`src/rtl/pipeline_hazard_controller.sv`:
```
// Hazard and memory-wait controller for a five-stage pipeline: load-use/RAW stalls,
// branch flushes, data-memory freezes with timeout, and a saturating stall-cycle counter.
module pipeline_hazard_controller (
  input  logic        clk,
  input  logic        rst_n,
  input  logic        forwarding,
  input  logic [4:0]  rs_id,
  input  logic [4:0]  rt_id,
  input  logic        uses_rs_id,
  input  logic        uses_rt_id,
  input  logic        reg_write_idex,
  input  logic        mem_read_idex,
  input  logic [4:0]  writebackreg_idex,
  input  logic        reg_write_exmem,
  input  logic [4:0]  writebackreg_exmem,
  input  logic        branch_taken_ex,
  input  logic        dmem_req_mem,
  input  logic        dmem_ready,
  output logic        pc_write,
  output logic        ifid_write,
  output logic        idex_bubble,
  output logic        ifid_flush,
  output logic        freeze,
  output logic        mem_timeout,
  output logic [15:0] stall_count
);

  typedef enum logic [1:0] {StRun, StStall, StMemWait} state_e;

  state_e      state_q, state_d, ret_q, ret_d;
  logic [1:0]  cnt_q, cnt_d;
  logic [7:0]  wcnt_q, wcnt_d;
  logic        timeout_q, timeout_d;
  logic [15:0] stall_cnt_q, stall_cnt_d;

  logic       hit_ex, hit_mem, mem_busy;
  logic [1:0] need;

  assign hit_ex  = (writebackreg_idex != 5'd0) &&
                   ((uses_rs_id && (rs_id == writebackreg_idex)) ||
                    (uses_rt_id && (rt_id == writebackreg_idex)));
  assign hit_mem = (writebackreg_exmem != 5'd0) &&
                   ((uses_rs_id && (rs_id == writebackreg_exmem)) ||
                    (uses_rt_id && (rt_id == writebackreg_exmem)));
  assign mem_busy = dmem_req_mem && !dmem_ready;

  // Stall depth still owed by the ID instruction; WB is write-before-read so never counts.
  always_comb begin
    need = 2'd0;
    if (forwarding) begin
      if (mem_read_idex && reg_write_idex && hit_ex) need = 2'd1;
    end else if (reg_write_idex && hit_ex) begin
      need = 2'd2;
    end else if (reg_write_exmem && hit_mem) begin
      need = 2'd1;
    end
  end

  always_comb begin
    pc_write    = 1'b1;
    ifid_write  = 1'b1;
    idex_bubble = 1'b0;
    ifid_flush  = 1'b0;
    freeze      = 1'b0;
    state_d     = state_q;
    ret_d       = ret_q;
    cnt_d       = cnt_q;
    wcnt_d      = wcnt_q;

    unique case (state_q)
      StRun, StStall: begin
        if (mem_busy) begin
          freeze     = 1'b1;
          pc_write   = 1'b0;
          ifid_write = 1'b0;
          ret_d      = state_q;
          state_d    = StMemWait;
          wcnt_d     = 8'd1;
        end else if (branch_taken_ex) begin
          ifid_flush  = 1'b1;
          idex_bubble = 1'b1;
          state_d     = StRun;
          cnt_d       = 2'd0;
        end else if (state_q == StStall) begin
          pc_write    = 1'b0;
          ifid_write  = 1'b0;
          idex_bubble = 1'b1;
          cnt_d       = cnt_q - 2'd1;
          if (cnt_q == 2'd1) state_d = StRun;
        end else if (need != 2'd0) begin
          pc_write    = 1'b0;
          ifid_write  = 1'b0;
          idex_bubble = 1'b1;
          if (need == 2'd2) begin
            state_d = StStall;
            cnt_d   = need - 2'd1;
          end
        end
      end
      StMemWait: begin
        if (!dmem_ready) begin
          freeze     = 1'b1;
          pc_write   = 1'b0;
          ifid_write = 1'b0;
          if (wcnt_q != 8'hFF) wcnt_d = wcnt_q + 8'd1;
        end else if (branch_taken_ex) begin
          ifid_flush  = 1'b1;
          idex_bubble = 1'b1;
          state_d     = StRun;
          cnt_d       = 2'd0;
        end else begin
          state_d = ret_q;
        end
      end
      default: state_d = StRun;
    endcase

    // Outputs stay at their quiet values for the whole reset assertion.
    if (!rst_n) begin
      pc_write    = 1'b1;
      ifid_write  = 1'b1;
      idex_bubble = 1'b0;
      ifid_flush  = 1'b0;
      freeze      = 1'b0;
    end
  end

  assign timeout_d   = timeout_q || (wcnt_d == 8'hFF);
  assign stall_cnt_d = (!pc_write && (stall_cnt_q != 16'hFFFF)) ? stall_cnt_q + 16'd1
                                                                 : stall_cnt_q;

  always_ff @(posedge clk or negedge rst_n) begin
    if (!rst_n) begin
      state_q     <= StRun;
      ret_q       <= StRun;
      cnt_q       <= 2'd0;
      wcnt_q      <= 8'd0;
      timeout_q   <= 1'b0;
      stall_cnt_q <= 16'd0;
    end else begin
      state_q     <= state_d;
      ret_q       <= ret_d;
      cnt_q       <= cnt_d;
      wcnt_q      <= wcnt_d;
      timeout_q   <= timeout_d;
      stall_cnt_q <= stall_cnt_d;
    end
  end

  assign mem_timeout = timeout_q;
  assign stall_count = stall_cnt_q;

endmodule

```
`config.mk`:
```
export PLATFORM = ihp-sg13g2
export DESIGN_NAME = pipeline_hazard_controller
export DESIGN_NICKNAME = d
export VERILOG_FILES = /design/src/rtl/pipeline_hazard_controller.sv
export SDC_FILE = /design/constraint.sdc
export NUM_CORES = 1
export LEC_CHECK = 0
export BUFFER_PORTS_ARGS = -buffer_cell sg13g2_buf_2
export CORE_MARGIN = 22
export CORE_UTILIZATION = 58
export CTS_CLUSTER_SIZE = 5
export DETAILED_ROUTE_END_ITERATION = 6
export GPL_ROUTABILITY_DRIVEN = 0
export GPL_TIMING_DRIVEN = 0
export HOLD_SLACK_MARGIN = 0.1
export MAX_ROUTING_LAYER = Metal4
export PLACE_DENSITY = 0.93
export SYNTH_ARGS = -nofsm -noshare
export SYNTH_HDL_FRONTEND = slang
export SYNTH_SLANG_ARGS = --single-unit
```
`constraint.sdc`:
```
create_clock -name clk -period 2.7 [get_ports clk]
set_clock_uncertainty 0.15 [all_clocks]
set_input_delay 0.135 -clock clk [delete_from_list [all_inputs] [get_ports clk]]
set_output_delay 0.135 -clock clk [all_outputs]
set_load 0.03 [all_outputs]
```
## Word-level counts from Yosys, hierarchy flattened

Index checks and enable logic that the tools add are counted.

- Logic and storage cells: 102
- Output and inout port bits: 22
- Flip-flop bits (word level): 31

- Mux-type cells: 47
- Equality and inequality tests: 19
- Reduce and logical (&&, ||, !) cells: 26
- Add/subtract/negate cells: 4

Operators by type and width:

| cell | number |
|---|---|
| 2-bit 2-to-1 mux | 17 |
| 8-bit 2-to-1 mux | 3 |
| 5-bit == test | 4 |
| 1-bit 2-to-1 mux | 20 |
| 16-bit by 1-bit adder with 16-bit output, second input constant | 1 |
| 16-bit inequality test, second input constant | 1 |
| 8-bit case mux with 2 select lines | 1 |
| 5-bit inequality test, second input constant | 3 |
| 1-bit logical AND | 12 |
| 5-bit nonzero test | 2 |
| 8-bit by 1-bit adder with 8-bit output, second input constant | 1 |
| 8-bit == test, second input constant | 1 |
| 4-bit inequality test, second input constant | 2 |
| 8-bit inequality test, second input constant | 1 |
| 1-bit case mux with 2 select lines | 4 |
| 2-bit case mux with 2 select lines | 2 |
| 2-bit inequality test, second input constant | 3 |
| 6-bit AND reduction | 1 |
| 2-bit by 1-bit == test with 1-bit output, second input constant | 2 |
| 2-bit == test, second input constant | 2 |
| 4-bit AND reduction | 1 |
| 2-bit nonzero test | 2 |
| 2-bit by 1-bit subtractor with 2-bit output, second input constant | 2 |
| 1-bit logical OR | 3 |
| 4 further kinds | 5 |

## Longest topological paths before layout

Gate-level depths: netlist of run 1.

- Word-level depth: 17
- Mapped depth: 9

## Worst setup path before layout of run 1

Ideal clock, no wire load.

- Path type: in2out
- From: input port rt_id[4]
- To: output port pc_write
- Path buffers: 2
- Arrival time: 1.368 ns
- Cell stages on the path: 9
- Required time: 2.415 ns
- Slack: 1.047 ns
- Path through: xor2_1 nor4_1 nand3_1 a221oi_1 nor2_1 a221oi_1 buf_2 inv_1 buf_1

- Word-level cells in the longest chain between the ends: 15
- Elaborated cells between the ends (all ways): 22
- Those cells by class: 2 x eq/ne; 10 x mux; 10 x reduce/logical

Ends and longest elaborated chain:

| element | RTL line | RTL |
|---|---|---|
| from (decl) | 8 | `input logic [4:0] rt_id,` |
| 5-bit == test | 44 | `(uses_rt_id && (rt_id == writebackreg_exmem)));` |
| 1-bit logical AND | 44 |  |
| 1-bit logical OR | 43 | `((uses_rs_id && (rs_id == writebackreg_exmem)) \|\|` |
| 1-bit logical AND | 42 | `assign hit_mem = (writebackreg_exmem != 5'd0) &&` |
| 1-bit logical AND | 54 | `end else if (reg_write_exmem && hit_mem) begin` |
| 1-bit 2-to-1 mux | 54 |  |
| 2-bit 2-to-1 mux | 52 | `end else if (reg_write_idex && hit_ex) begin` |
| 2-bit 2-to-1 mux (*) | 50 | `if (forwarding) begin` |
| 2-bit nonzero test (*) | 90 | `end else if (need != 2'd0) begin` |
| 1-bit 2-to-1 mux (*) (4 in series) | n/a |  |
| 1-bit case mux with 2 select lines (*) | n/a |  |
| 1-bit 2-to-1 mux (*) | n/a |  |
| to (decl) | 19 | `output logic pc_write,` |

Mark *: on every way between the ends. The rest lies on a longest branch, timed or not.

## Worst setup path in the final report of run 1

- From: input port rt_id[3]
- To: output port pc_write

- Word-level cells in the longest chain between the ends: 15
- Elaborated cells between the ends (all ways): 22
- Those cells by class: 2 x eq/ne; 10 x mux; 10 x reduce/logical

Ends and longest elaborated chain:

| element | RTL line | RTL |
|---|---|---|
| 5-bit == test | 44 |  |
| 1-bit logical AND | 44 |  |
| 1-bit logical OR | 43 |  |
| 1-bit logical AND | 42 |  |
| 1-bit logical AND | 54 |  |
| 1-bit 2-to-1 mux | 54 |  |
| 2-bit 2-to-1 mux | 52 |  |
| 2-bit 2-to-1 mux (*) | 50 |  |
| 2-bit nonzero test (*) | 90 |  |
| 1-bit 2-to-1 mux (*) | 90 |  |
| 1-bit 2-to-1 mux (*) | 84 | `end else if (state_q == StStall) begin` |
| 1-bit 2-to-1 mux (*) | 79 | `end else if (branch_taken_ex) begin` |
| 1-bit 2-to-1 mux (*) | 72 | `if (mem_busy) begin` |
| 1-bit case mux with 2 select lines (*) | 70 | `unique case (state_q)` |
| 1-bit 2-to-1 mux (*) | 119 | `if (!rst_n) begin` |

Marked as above.

==> results of run 1 <==
## registers in the layout (all words and copies together), names as in the netlist
name         count
stall_count     16
wcnt_q           8
cnt_q            2
ret_q            2
state_q          2
mem_timeout      1
## worst min-delay path by stage
stage,end,from
global placement,ret_q[1]$_DFFE_PN0P_,ret_q[1]$_DFFE_PN0P_
detailed placement,mem_timeout$_DFF_PN0_,mem_timeout$_DFF_PN0_
finish,ret_q[1]$_DFFE_PN0P_,ret_q[1]$_DFFE_PN0P_
floorplan,state_q[0]$_DFFE_PN0P_,branch_taken_ex
global route,stall_count[12]$_DFFE_PN0P_,rst_n
CTS,stall_count[12]$_DFFE_PN0P_,rst_n
## cells in the final DEF (no fill, tap or decap), drive strengths merged, types with 7 or more instances in the layout
cell	instances
buf	79
dfrbpq	31
o21ai	18
xor2	18
nand3	16
nand2	15
xnor2	14
nor2	12
nand4	11
and2	10
inv	9
nor2b	7
a21oi	7
## layer usage
| layer | wire [um] | track usage | vias up | share of wire |
|---|---|---|---|---|
| Metal1 | - | - | 944 | - |
| Metal2 | 4345 | 0.2078 | 791 | 0.59 |
| Metal5 | 0 | - | - | 0 |
| Metal4 | 258 | 0.001328 | 0 | 0.035 |
| Metal3 | 2778 | 0.09511 | 54 | 0.38 |
## layout make-up
class / instances / area (um^2)
multi-input cells: 172 / 1862
fillers: 274 / 1626
flip-flops and latches: 31 / 1519
repair buffers: 64 / 586.1
clock buffers: 9 / 130.6
plain buffers: 9 / 70.76
inverters: 8 / 43.55
clock inverters: 1 / 5.443
## kinds of logic (layout without fill, tap and decap cells)
kind of cell,after synthesis,count (layout),share of synthesized area
buffers and inverters,17,91,0.03271
and+or+nand+nor,103,103,0.2835
muxes,5,5,0.02596
xor gates and xnor gates,32,32,0.1329
AOI/OAI and AO/OA,32,32,0.09031
DFF,31,31,0.4346
## power breakdown
| group | switching, mW | internal, mW | total [mW] |
|---|---|---|---|
| Clock | 0.103 | 0.123 | 0.226 |
| Sequential | 0.0381 | 0.692 | 0.730 |
| Combinational | 0.114 | 0.0865 | 0.200 |
| Total | 0.255 | 0.901 | 1.16 |
## metrics by stage
stage          power (mW)  utilization  area [um^2]  hold slack [ns]  std cells
6_report            1.156       0.7217         4217           0.1369        294
5_1_grt             1.204       0.7217         4217           0.1372        294
4_1_cts             1.164       0.7217         4217           0.1369        294
3_3_place_gp       0.9176       0.6789         3966           0.1177        272
3_5_place_dp       0.9333       0.6901         4032           0.1254        281
2_1_floorplan      0.8452            -         3495          0.03772        220
## worst register-to-register path: stages (launching register included)
cell      delay, ns
dfrbpq_1       0.23
and2_1         0.15
and3_1         0.20
nand3_1        0.16
nor3_1         0.19
nand4_1        0.28
buf_2          0.16
buf_1          0.15
nand4_1        0.10
xnor2_1        0.10
==> flow_summary.toml, run 1 <==
[clocking]
numCtsBuffers = 9
cts_setup_buffers = 0
cts_resized = 0
ctsLongestPathBuffers = 2
root_buffer = "buf_4"
clkTransAtPathRegs_ns = 0.04
cts_hold_buf = 3
clk_latency_ns = 0.22
cts.sinks = 31
cts_tree = "done"
h-tree-depth = 3

[placement]
place_hpwl_um = 5893
place_ws_ns = 0.5543
portBuffers = 52

[die]
tapCellCount = 0
core_um2 = 5842
start_util = 0.5981
die_height_um = 121.6
die_area_um2 = 14790
die-width_um = 121.6
ios = 53
rows = 20

[setup_path]
start_kind = "input pin"
cpMostUsedCell = "buf_2"
crit_slowest_cell = "a221oi_1"
critPathLaunch = "rt_id[3]"
cp_max_fo = 8
r2r_slack_ns = 0.72
cp_cell_sequence = "buf_2 > xor2_1 > nor4_1 > nand3_1 > a221oi_1 > nor2_1 > a221oi_1 > buf_2 > buf_1 > inv_1 > buf_1 > buf_2"
worstReg2RegEnd = "stall_count[3]$_DFFE_PN0P_"
cp.arrival_ns = 1.86
crit_required_ns = 2.41
r2r-start = "stall_count[0]$_DFFE_PN0P_"
reg2regPathDepth = 9
cpPeakStageDelay_ns = 0.29
path_buf_inv = 6
critPathKind = "in -> out"
cp.depth = 12
crit_family = "buffers and inverters"
critPathCapture = "pc_write"
end_kind = "primary output"

[sta]
final.period_utilization = 0.7946
drv_fanout = 0
min_period_ns = 2.146
timing.final.ws_setup_ns = 0.5545
fmax_ghz = 0.4661
setup_tns_ns = 0
finalMaxSlewViolations = 0
tightest_slew_ns = 0.3179
rsz0062_at_grt = "no"
final-setup-viol-count = 0
final-hold-violation-count = 0
relSlewSlack = 0.8732

[final_layout]
finalNetCount = 326
drive_gt1_frac = 0.2245
area_growth_syn_to_layout_pct = 20.66
antenna_cells = 0

[routing]
ant_nets = 0
vias = 1789
drt-total-wl_um = 7383
dr.pass1.iters = 4
wl_per_cell_um = 25.11
drc_errors = 0
drt_iter0_drc = 134
viasPerCell = 6.085

[global_route]
grt.total_usage = 0.1008
grt_pass1_vias = 1797
grt_pass1_wl_um = 11380
antenna_found_initial = 0
grt_max_degree = 9
grt-ovfl-total = 0

[logic_synthesis]
ys_seq_area_frac = 0.4346
yosys.area.top_type = "dfrbpq_1"
synth_most_common_cell = "dfrbpq_1"
synthCells = 220
ys_types = 27
synth_area_leaders = "dfrbpq_1, xor2_1, xnor2_1"
synth-seq-cells = 31
syn_area_per_cell_um2 = 15.88
yosys_warnings = 1
dominantRegCellSynth = "dfrbpq_1"
synth_top_area_frac = 0.4346
synthesis.nets = 251
synthesis.area_um2 = 3495
ys_top_cells_by_count = "dfrbpq_1, o21ai_1, xor2_1"

[flow_run]
cap_viol_max_count = 0

[pwr]
ir_drop_mv = 1.741
p_per_area_nw_per_um2 = 274.1
total_leakage_power_nw = 125.0

[min_path]
worstHoldPathCells = 1
hold_class = "reg -> reg"

[outcome]
status = "finished, final reports clean"
Note: power is estimated with default switching activity, not from simulation.
==> run 2: changes to the inputs <==
--- a/config.mk
+++ b/config.mk
@@ -5,16 +5,17 @@
 export SDC_FILE = /design/constraint.sdc
 export NUM_CORES = 1
 export LEC_CHECK = 0
+export ABC_AREA = 1
 export BUFFER_PORTS_ARGS = -buffer_cell sg13g2_buf_2
 export CORE_MARGIN = 22
-export CORE_UTILIZATION = 58
+export CORE_UTILIZATION = 55
 export CTS_CLUSTER_SIZE = 5
 export DETAILED_ROUTE_END_ITERATION = 6
 export GPL_ROUTABILITY_DRIVEN = 0
 export GPL_TIMING_DRIVEN = 0
 export HOLD_SLACK_MARGIN = 0.1
 export MAX_ROUTING_LAYER = Metal4
-export PLACE_DENSITY = 0.93
+export PLACE_DENSITY = 0.89
 export SYNTH_ARGS = -nofsm -noshare
 export SYNTH_HDL_FRONTEND = slang
 export SYNTH_SLANG_ARGS = --single-unit
==> constraint.sdc (replaced) <==
create_clock -name clk -period 2.2 [get_ports clk]
set_clock_uncertainty 0.15 [all_clocks]
set_input_delay 0.11 -clock clk [delete_from_list [all_inputs] [get_ports clk]]
set_output_delay 0.11 -clock clk [all_outputs]
set_load 0.03 [all_outputs]
==> flow_summary.toml, run 2 <==
[outcome]
status = "finished, final reports clean"

[pwr]
switchingPower_mw = 0.3694
ir_drop_mv = 3.259
seqPwrFrac = 0.606
total_leakage_power_nw = 145.9
p_per_area_nw_per_um2 = 336.5
finalPower_mw = 1.517
power_frac_comb = 0.209
pwr-share-clk = 0.185
p_sw_frac = 0.2434
cellInternalPower_mw = 1.148

[sta]
final-setup-viol-count = 0
drv_fanout = 0
relSlewSlack = 0.8506
final.period_utilization = 0.9322
timing.final.ws_setup_ns = 0.1491
hold_slack_ns = 0.1193
setup_tns_ns = 0
tightest_slew_ns = 0.3746
finalMaxSlewViolations = 0
min_period_ns = 2.051
fmax_ghz = 0.4876
final-hold-violation-count = 0

[logic_synthesis]
yosys_warnings = 1
synth_most_common_cell = "nand2_1"
synth_top_area_frac = 0.4042
yosys.area.top_type = "dfrbpq_1"
ys_types = 24
synthesis.nets = 324
synthesis.area_um2 = 3758
synthCells = 293
syn_area_per_cell_um2 = 12.82
dominantRegCellSynth = "dfrbpq_1"
synth_area_leaders = "dfrbpq_1, nand2_1, nand3_1"
ys_seq_area_frac = 0.4042
synth-seq-cells = 31
ys_top_cells_by_count = "nand2_1, inv_1, dfrbpq_1"

[final_layout]
final_cell_mix = "nand2_1, buf_2, inv_1"
drive_gt1_frac = 0.1962
finalNonFillerCells = 372
largest_reg_flops = 16
area_growth_syn_to_layout_pct = 19.99
fin_util = 0.6880
final_common_cell = "nand2_1"
design_area_um2 = 4509
finalNetCount = 404
antenna_cells = 0
nFillCells = 362

[clocking]
numCtsBuffers = 9
clk_latency_ns = 0.22
cts.sinks = 31
clkTransAtPathRegs_ns = 0.04
cts_tree = "done"
h-tree-depth = 3
ctsLongestPathBuffers = 2
root_buffer = "buf_4"

[global_route]
grt_pass1_vias = 2015
grt_pass1_wl_um = 12160
grt.total_usage = 0.09382
grt_max_degree = 9
grt-ovfl-total = 0
antenna_found_initial = 0

[setup_path]
cpMostUsedCell = "nor3_2"
end_kind = "flip-flop"
crit_slowest_cell = "dfrbpq_1"
crit_family = "simple AND/OR/NAND/NOR gates"
cp.arrival_ns = 2.00
path_buf_inv = 3
critPathKind = "reg -> reg"
cp_cell_sequence = "nand2_2 > nor3_2 > nand4_1 > nor3_2 > nand4_1 > nor3_2 > nand3_1 > buf_4 > nand2_2 > buf_8 > buf_2 > nand2_1 > nand2_1"
start_kind = "flip-flop"
cp_max_fo = 8
cp.depth = 13
cpPeakStageDelay_ns = 0.24
crit_required_ns = 2.15
reg2regPathDepth = 13

[routing]
vias = 2049
wl_per_cell_um = 20.68
dr.pass1.iters = 4
route.metal4.wl_um = 206
drt_iter0_drc = 91
drt-metal2-wl_um = 4500
viasPerCell = 5.508
wl_metal3_um = 2986
drt-total-wl_um = 7693
ant_nets = 0
drc_errors = 0

[die]
die_area_um2 = 16040
ios = 53
tapCellCount = 0
die-width_um = 126.7
start_util = 0.5734
rows = 21
core_um2 = 6554
die_height_um = 126.7

[min_path]
hold_class = "in -> reg"
worstHoldPathCells = 4

[placement]
place_ws_ns = -0.2057
portBuffers = 52
dpl_cell_area_um2 = 4287
placed_cells = 353
place_hpwl_um = 6235

[flow_run]
cap_viol_max_count = 0
-- run 2: cell count changes after synthesis, moves of 5 or more --
cell,change
a21oi_1,+7
and2_1,-9
and3_1,-6
inv_1,+37
mux2_1,-5
nand2_1,+47
nand2b_1,+5
nand3_1,+14
nand4_1,-7
nor2_1,+11
xnor2_1,-7
xor2_1,-7
-- run 2: power groups by stage --
stage	Combinational [mW]	Clock [mW]	Sequential, mW
floorplan	0.181	0	0.946
global placement	0.301	0	0.925
detailed placement	0.313	0	0.928
CTS	0.317	0.284	0.921
global route	0.349	0.304	0.927
finish	0.317	0.281	0.920
-- run 2: worst paths after layout --
path	slack [ns]	start	end
setup / recovery	0.15	stall_count[0]$_DFFE_PN0P_	stall_count[14]$_DFFE_PN0P_
hold / removal	0.12	dmem_ready	wcnt_q[1]$_DFF_PN0_
setup reg to reg	0.15	stall_count[0]$_DFFE_PN0P_	stall_count[14]$_DFFE_PN0P_
hold reg to reg	0.13	ret_q[1]$_DFFE_PN0P_	ret_q[1]$_DFFE_PN0P_
max in group asynchronous	1.35	rst_n	cnt_q[1]$_DFFE_PN0P_
min in group asynchronous	0.26	rst_n	stall_count[12]$_DFFE_PN0P_
-- run 2: kinds of logic after synthesis --
family,after synthesis,share of synthesized area
simple gates,156,0.3482
buf+inv,51,0.08547
compound gates,37,0.09268
flops,31,0.4042
xor+xnor,18,0.06953
-- run 2: layer usage --
metal	GRT usage	part of all wire
Metal3	0.09412	0.39
Metal5	-	0
Metal4	0	0.027
Metal2	0.1872	0.58
-- run 2: final cells by class --
class                      instances  area, um^2  area share
buffer                             6       76.20     0.01690
timing repair buffer              69       615.1      0.1364
inverter                          45       244.9     0.05433
clock inverter                     1       5.443    0.001207
sequential                        31        1519      0.3368
multi-input combinational        211        1918      0.4254
clock buffer                       9       130.6     0.02897
-- run 2: timing repair --
action / in CTS / in global routing
cloned: 0 / 0
pin swaps: 2 / 4
setup buffers: 2 / 5
resized for setup: 0 / 1
setup endpoints to repair: 10 / 10
hold endpoints to repair: 6 / 0
hold buffers: 2 / 0
-- run 2: worst register-to-register path: stages, from the launching register on --
cell      delay [ns]
dfrbpq_1        0.24
nand2_2         0.09
nor3_2          0.17
nand4_1         0.19
nor3_2          0.17
nand4_1         0.18
nor3_2          0.15
nand3_1         0.10
buf_4           0.11
nand2_2         0.07
buf_8           0.09
buf_2           0.12
nand2_1         0.07
nand2_1         0.04
==> run 3: changes to the inputs <==
--- a/config.mk
+++ b/config.mk
@@ -6,16 +6,17 @@
 export NUM_CORES = 1
 export LEC_CHECK = 0
 export ABC_AREA = 1
-export BUFFER_PORTS_ARGS = -buffer_cell sg13g2_buf_2
+export BUFFER_PORTS_ARGS = -buffer_cell sg13g2_buf_1
 export CORE_MARGIN = 22
-export CORE_UTILIZATION = 55
+export CORE_UTILIZATION = 56
+export CTS_BUF_LIST = sg13g2_buf_8
 export CTS_CLUSTER_SIZE = 5
 export DETAILED_ROUTE_END_ITERATION = 6
 export GPL_ROUTABILITY_DRIVEN = 0
 export GPL_TIMING_DRIVEN = 0
 export HOLD_SLACK_MARGIN = 0.1
 export MAX_ROUTING_LAYER = Metal4
-export PLACE_DENSITY = 0.89
+export PLACE_DENSITY = 0.9
 export SYNTH_ARGS = -nofsm -noshare
 export SYNTH_HDL_FRONTEND = slang
 export SYNTH_SLANG_ARGS = --single-unit
==> flow_summary.toml, run 3 (same netlist as run 2, synthesis figures left out) <==
[sta]
fmax_ghz = 0.4850
final-setup-viol-count = 0
final.period_utilization = 0.9373
timing.final.ws_setup_ns = 0.1380
final-hold-violation-count = 0
finalMaxSlewViolations = 0
drv_fanout = 0
relSlewSlack = 0.8657
min_period_ns = 2.062
setup_tns_ns = 0
tightest_slew_ns = 0.3366

[routing]
ant_nets = 0
drt-total-wl_um = 7667
route.metal4.wl_um = 204
drt_iter0_drc = 89
wl_metal3_um = 2969
vias = 2086
dr.pass1.iters = 4
drt-metal2-wl_um = 4492
wl_per_cell_um = 20.67
viasPerCell = 5.623
drc_errors = 0

[final_layout]
final-seq-area_um2 = 1519
largest_reg_flops = 16
nFillCells = 348
finalNetCount = 403
final_common_cell = "buf_1"
drive_gt1_frac = 0.05660
multi_input_area_um2 = 1918
antenna_cells = 0
area_growth_syn_to_layout_pct = 19.70
final_cell_mix = "buf_1, nand2_1, inv_1"
fin_util = 0.6944
finalNonFillerCells = 371

[global_route]
grt.total_usage = 0.09911
grt_max_degree = 9
grt_pass1_vias = 2061
grt_pass1_wl_um = 12670
grt-ovfl-total = 0
antenna_found_initial = 0

[setup_path]
cp_max_fo = 8
crit_required_ns = 2.10
start_kind = "flip-flop"
end_kind = "flip-flop"
critPathKind = "reg -> reg"
cp.arrival_ns = 1.96

[placement]
portBuffers = 52
place_ws_ns = -0.1534
place_hpwl_um = 6316
placed_cells = 353

[pwr]
switchingPower_mw = 0.3941
total_leakage_power_nw = 141.8
seqPwrFrac = 0.548
ir_drop_mv = 5.473
finalPower_mw = 1.681
p_sw_frac = 0.2344
power_frac_comb = 0.182
cellInternalPower_mw = 1.287
p_per_area_nw_per_um2 = 373.7
pwr-share-clk = 0.270

[clocking]
cts.sinks = 31
clk_latency_ns = 0.17
ctsLongestPathBuffers = 2
h-tree-depth = 3
root_buffer = "buf_8"
cts_tree = "done"
numCtsBuffers = 9
clkTransAtPathRegs_ns = 0.02

[die]
tapCellCount = 0
rows = 21
die-width_um = 125.9
start_util = 0.5801
core_um2 = 6477
die_height_um = 125.9
die_area_um2 = 15850
ios = 53

[outcome]
status = "finished, final reports clean"

[min_path]
hold_class = "reg -> reg"

[flow_run]
cap_viol_max_count = 0
-- run 3: cell count changes in the layout (fill, tap and decap cells not counted), sizes merged --
cell         delta
dlygate4sd3     +1
buf             -2
-- run 3: area by class of cell --
class                      count  area share
clock inverter                 1    0.001210
clock buffer                   9     0.04720
multi-input combinational    211      0.4264
sequential                    31      0.3376
inverter                      45     0.05446
timing repair buffer          68      0.1162
buffer                         6     0.01694
-- run 3: final timing paths --
check	from	end	slack, ns	cells past startpoint
min in group asynchronous	rst_n	stall_count[15]$_DFFE_PN0P_	0.30	3
hold / removal	ret_q[1]$_DFFE_PN0P_	ret_q[1]$_DFFE_PN0P_	0.13	1
hold reg to reg	ret_q[1]$_DFFE_PN0P_	ret_q[1]$_DFFE_PN0P_	0.13	1
max in group asynchronous	rst_n	cnt_q[0]$_DFFE_PN0P_	1.30	4
setup reg to reg	stall_count[0]$_DFFE_PN0P_	stall_count[14]$_DFFE_PN0P_	0.14	13
setup / recovery	stall_count[0]$_DFFE_PN0P_	stall_count[14]$_DFFE_PN0P_	0.14	13
-- run 3: timing repair --
| action | CTS | global route |
|---|---|---|
| setup endpoints to repair | 11 | 9 |
| hold endpoints to repair | 2 | 0 |
| setup buffers | 2 | 3 |
| gates resized for setup | 0 | 1 |
| pin swaps | 2 | 3 |
| hold buffers | 3 | 0 |
-- run 3: per-layer routing --
metal,part of all wire,up-vias,track usage
Metal4,0.027,0,0
Metal3,0.39,52,0.09908
Metal1,-,1123,-
Metal2,0.59,911,0.1983
Metal5,0,-,-
-- run 3: power groups by stage --
stage	clock [mW]	combinational [mW]	sequential, mW
2_1_floorplan	0	0.181	0.946
3_3_place_gp	0	0.286	0.925
3_5_place_dp	0	0.302	0.928
4_1_cts	0.459	0.307	0.922
5_1_grt	0.475	0.344	0.930
6_report	0.454	0.306	0.921
-- run 3: stage by stage --
stage | hold slack (ns) | area (um^2)
after detailed placement | 0.1236 | 4193
final | 0.1265 | 4498
after floorplan | 0.05701 | 3758
after global routing | 0.1432 | 4498
after global placement | 0.1213 | 4135
after CTS | 0.1315 | 4474
-- run 3: critical path: stages (launching register included) --
cell and delay, ns:
dfrbpq_1 0.23, nand2_2 0.10, nor3_2 0.17, nand4_1 0.18, nor3_2 0.17, nand4_1 0.18, nor3_2 0.15, nand3_1 0.11
buf_4 0.11, nand2_2 0.07, buf_8 0.09, buf_2 0.12, nand2_1 0.07, nand2_1 0.04
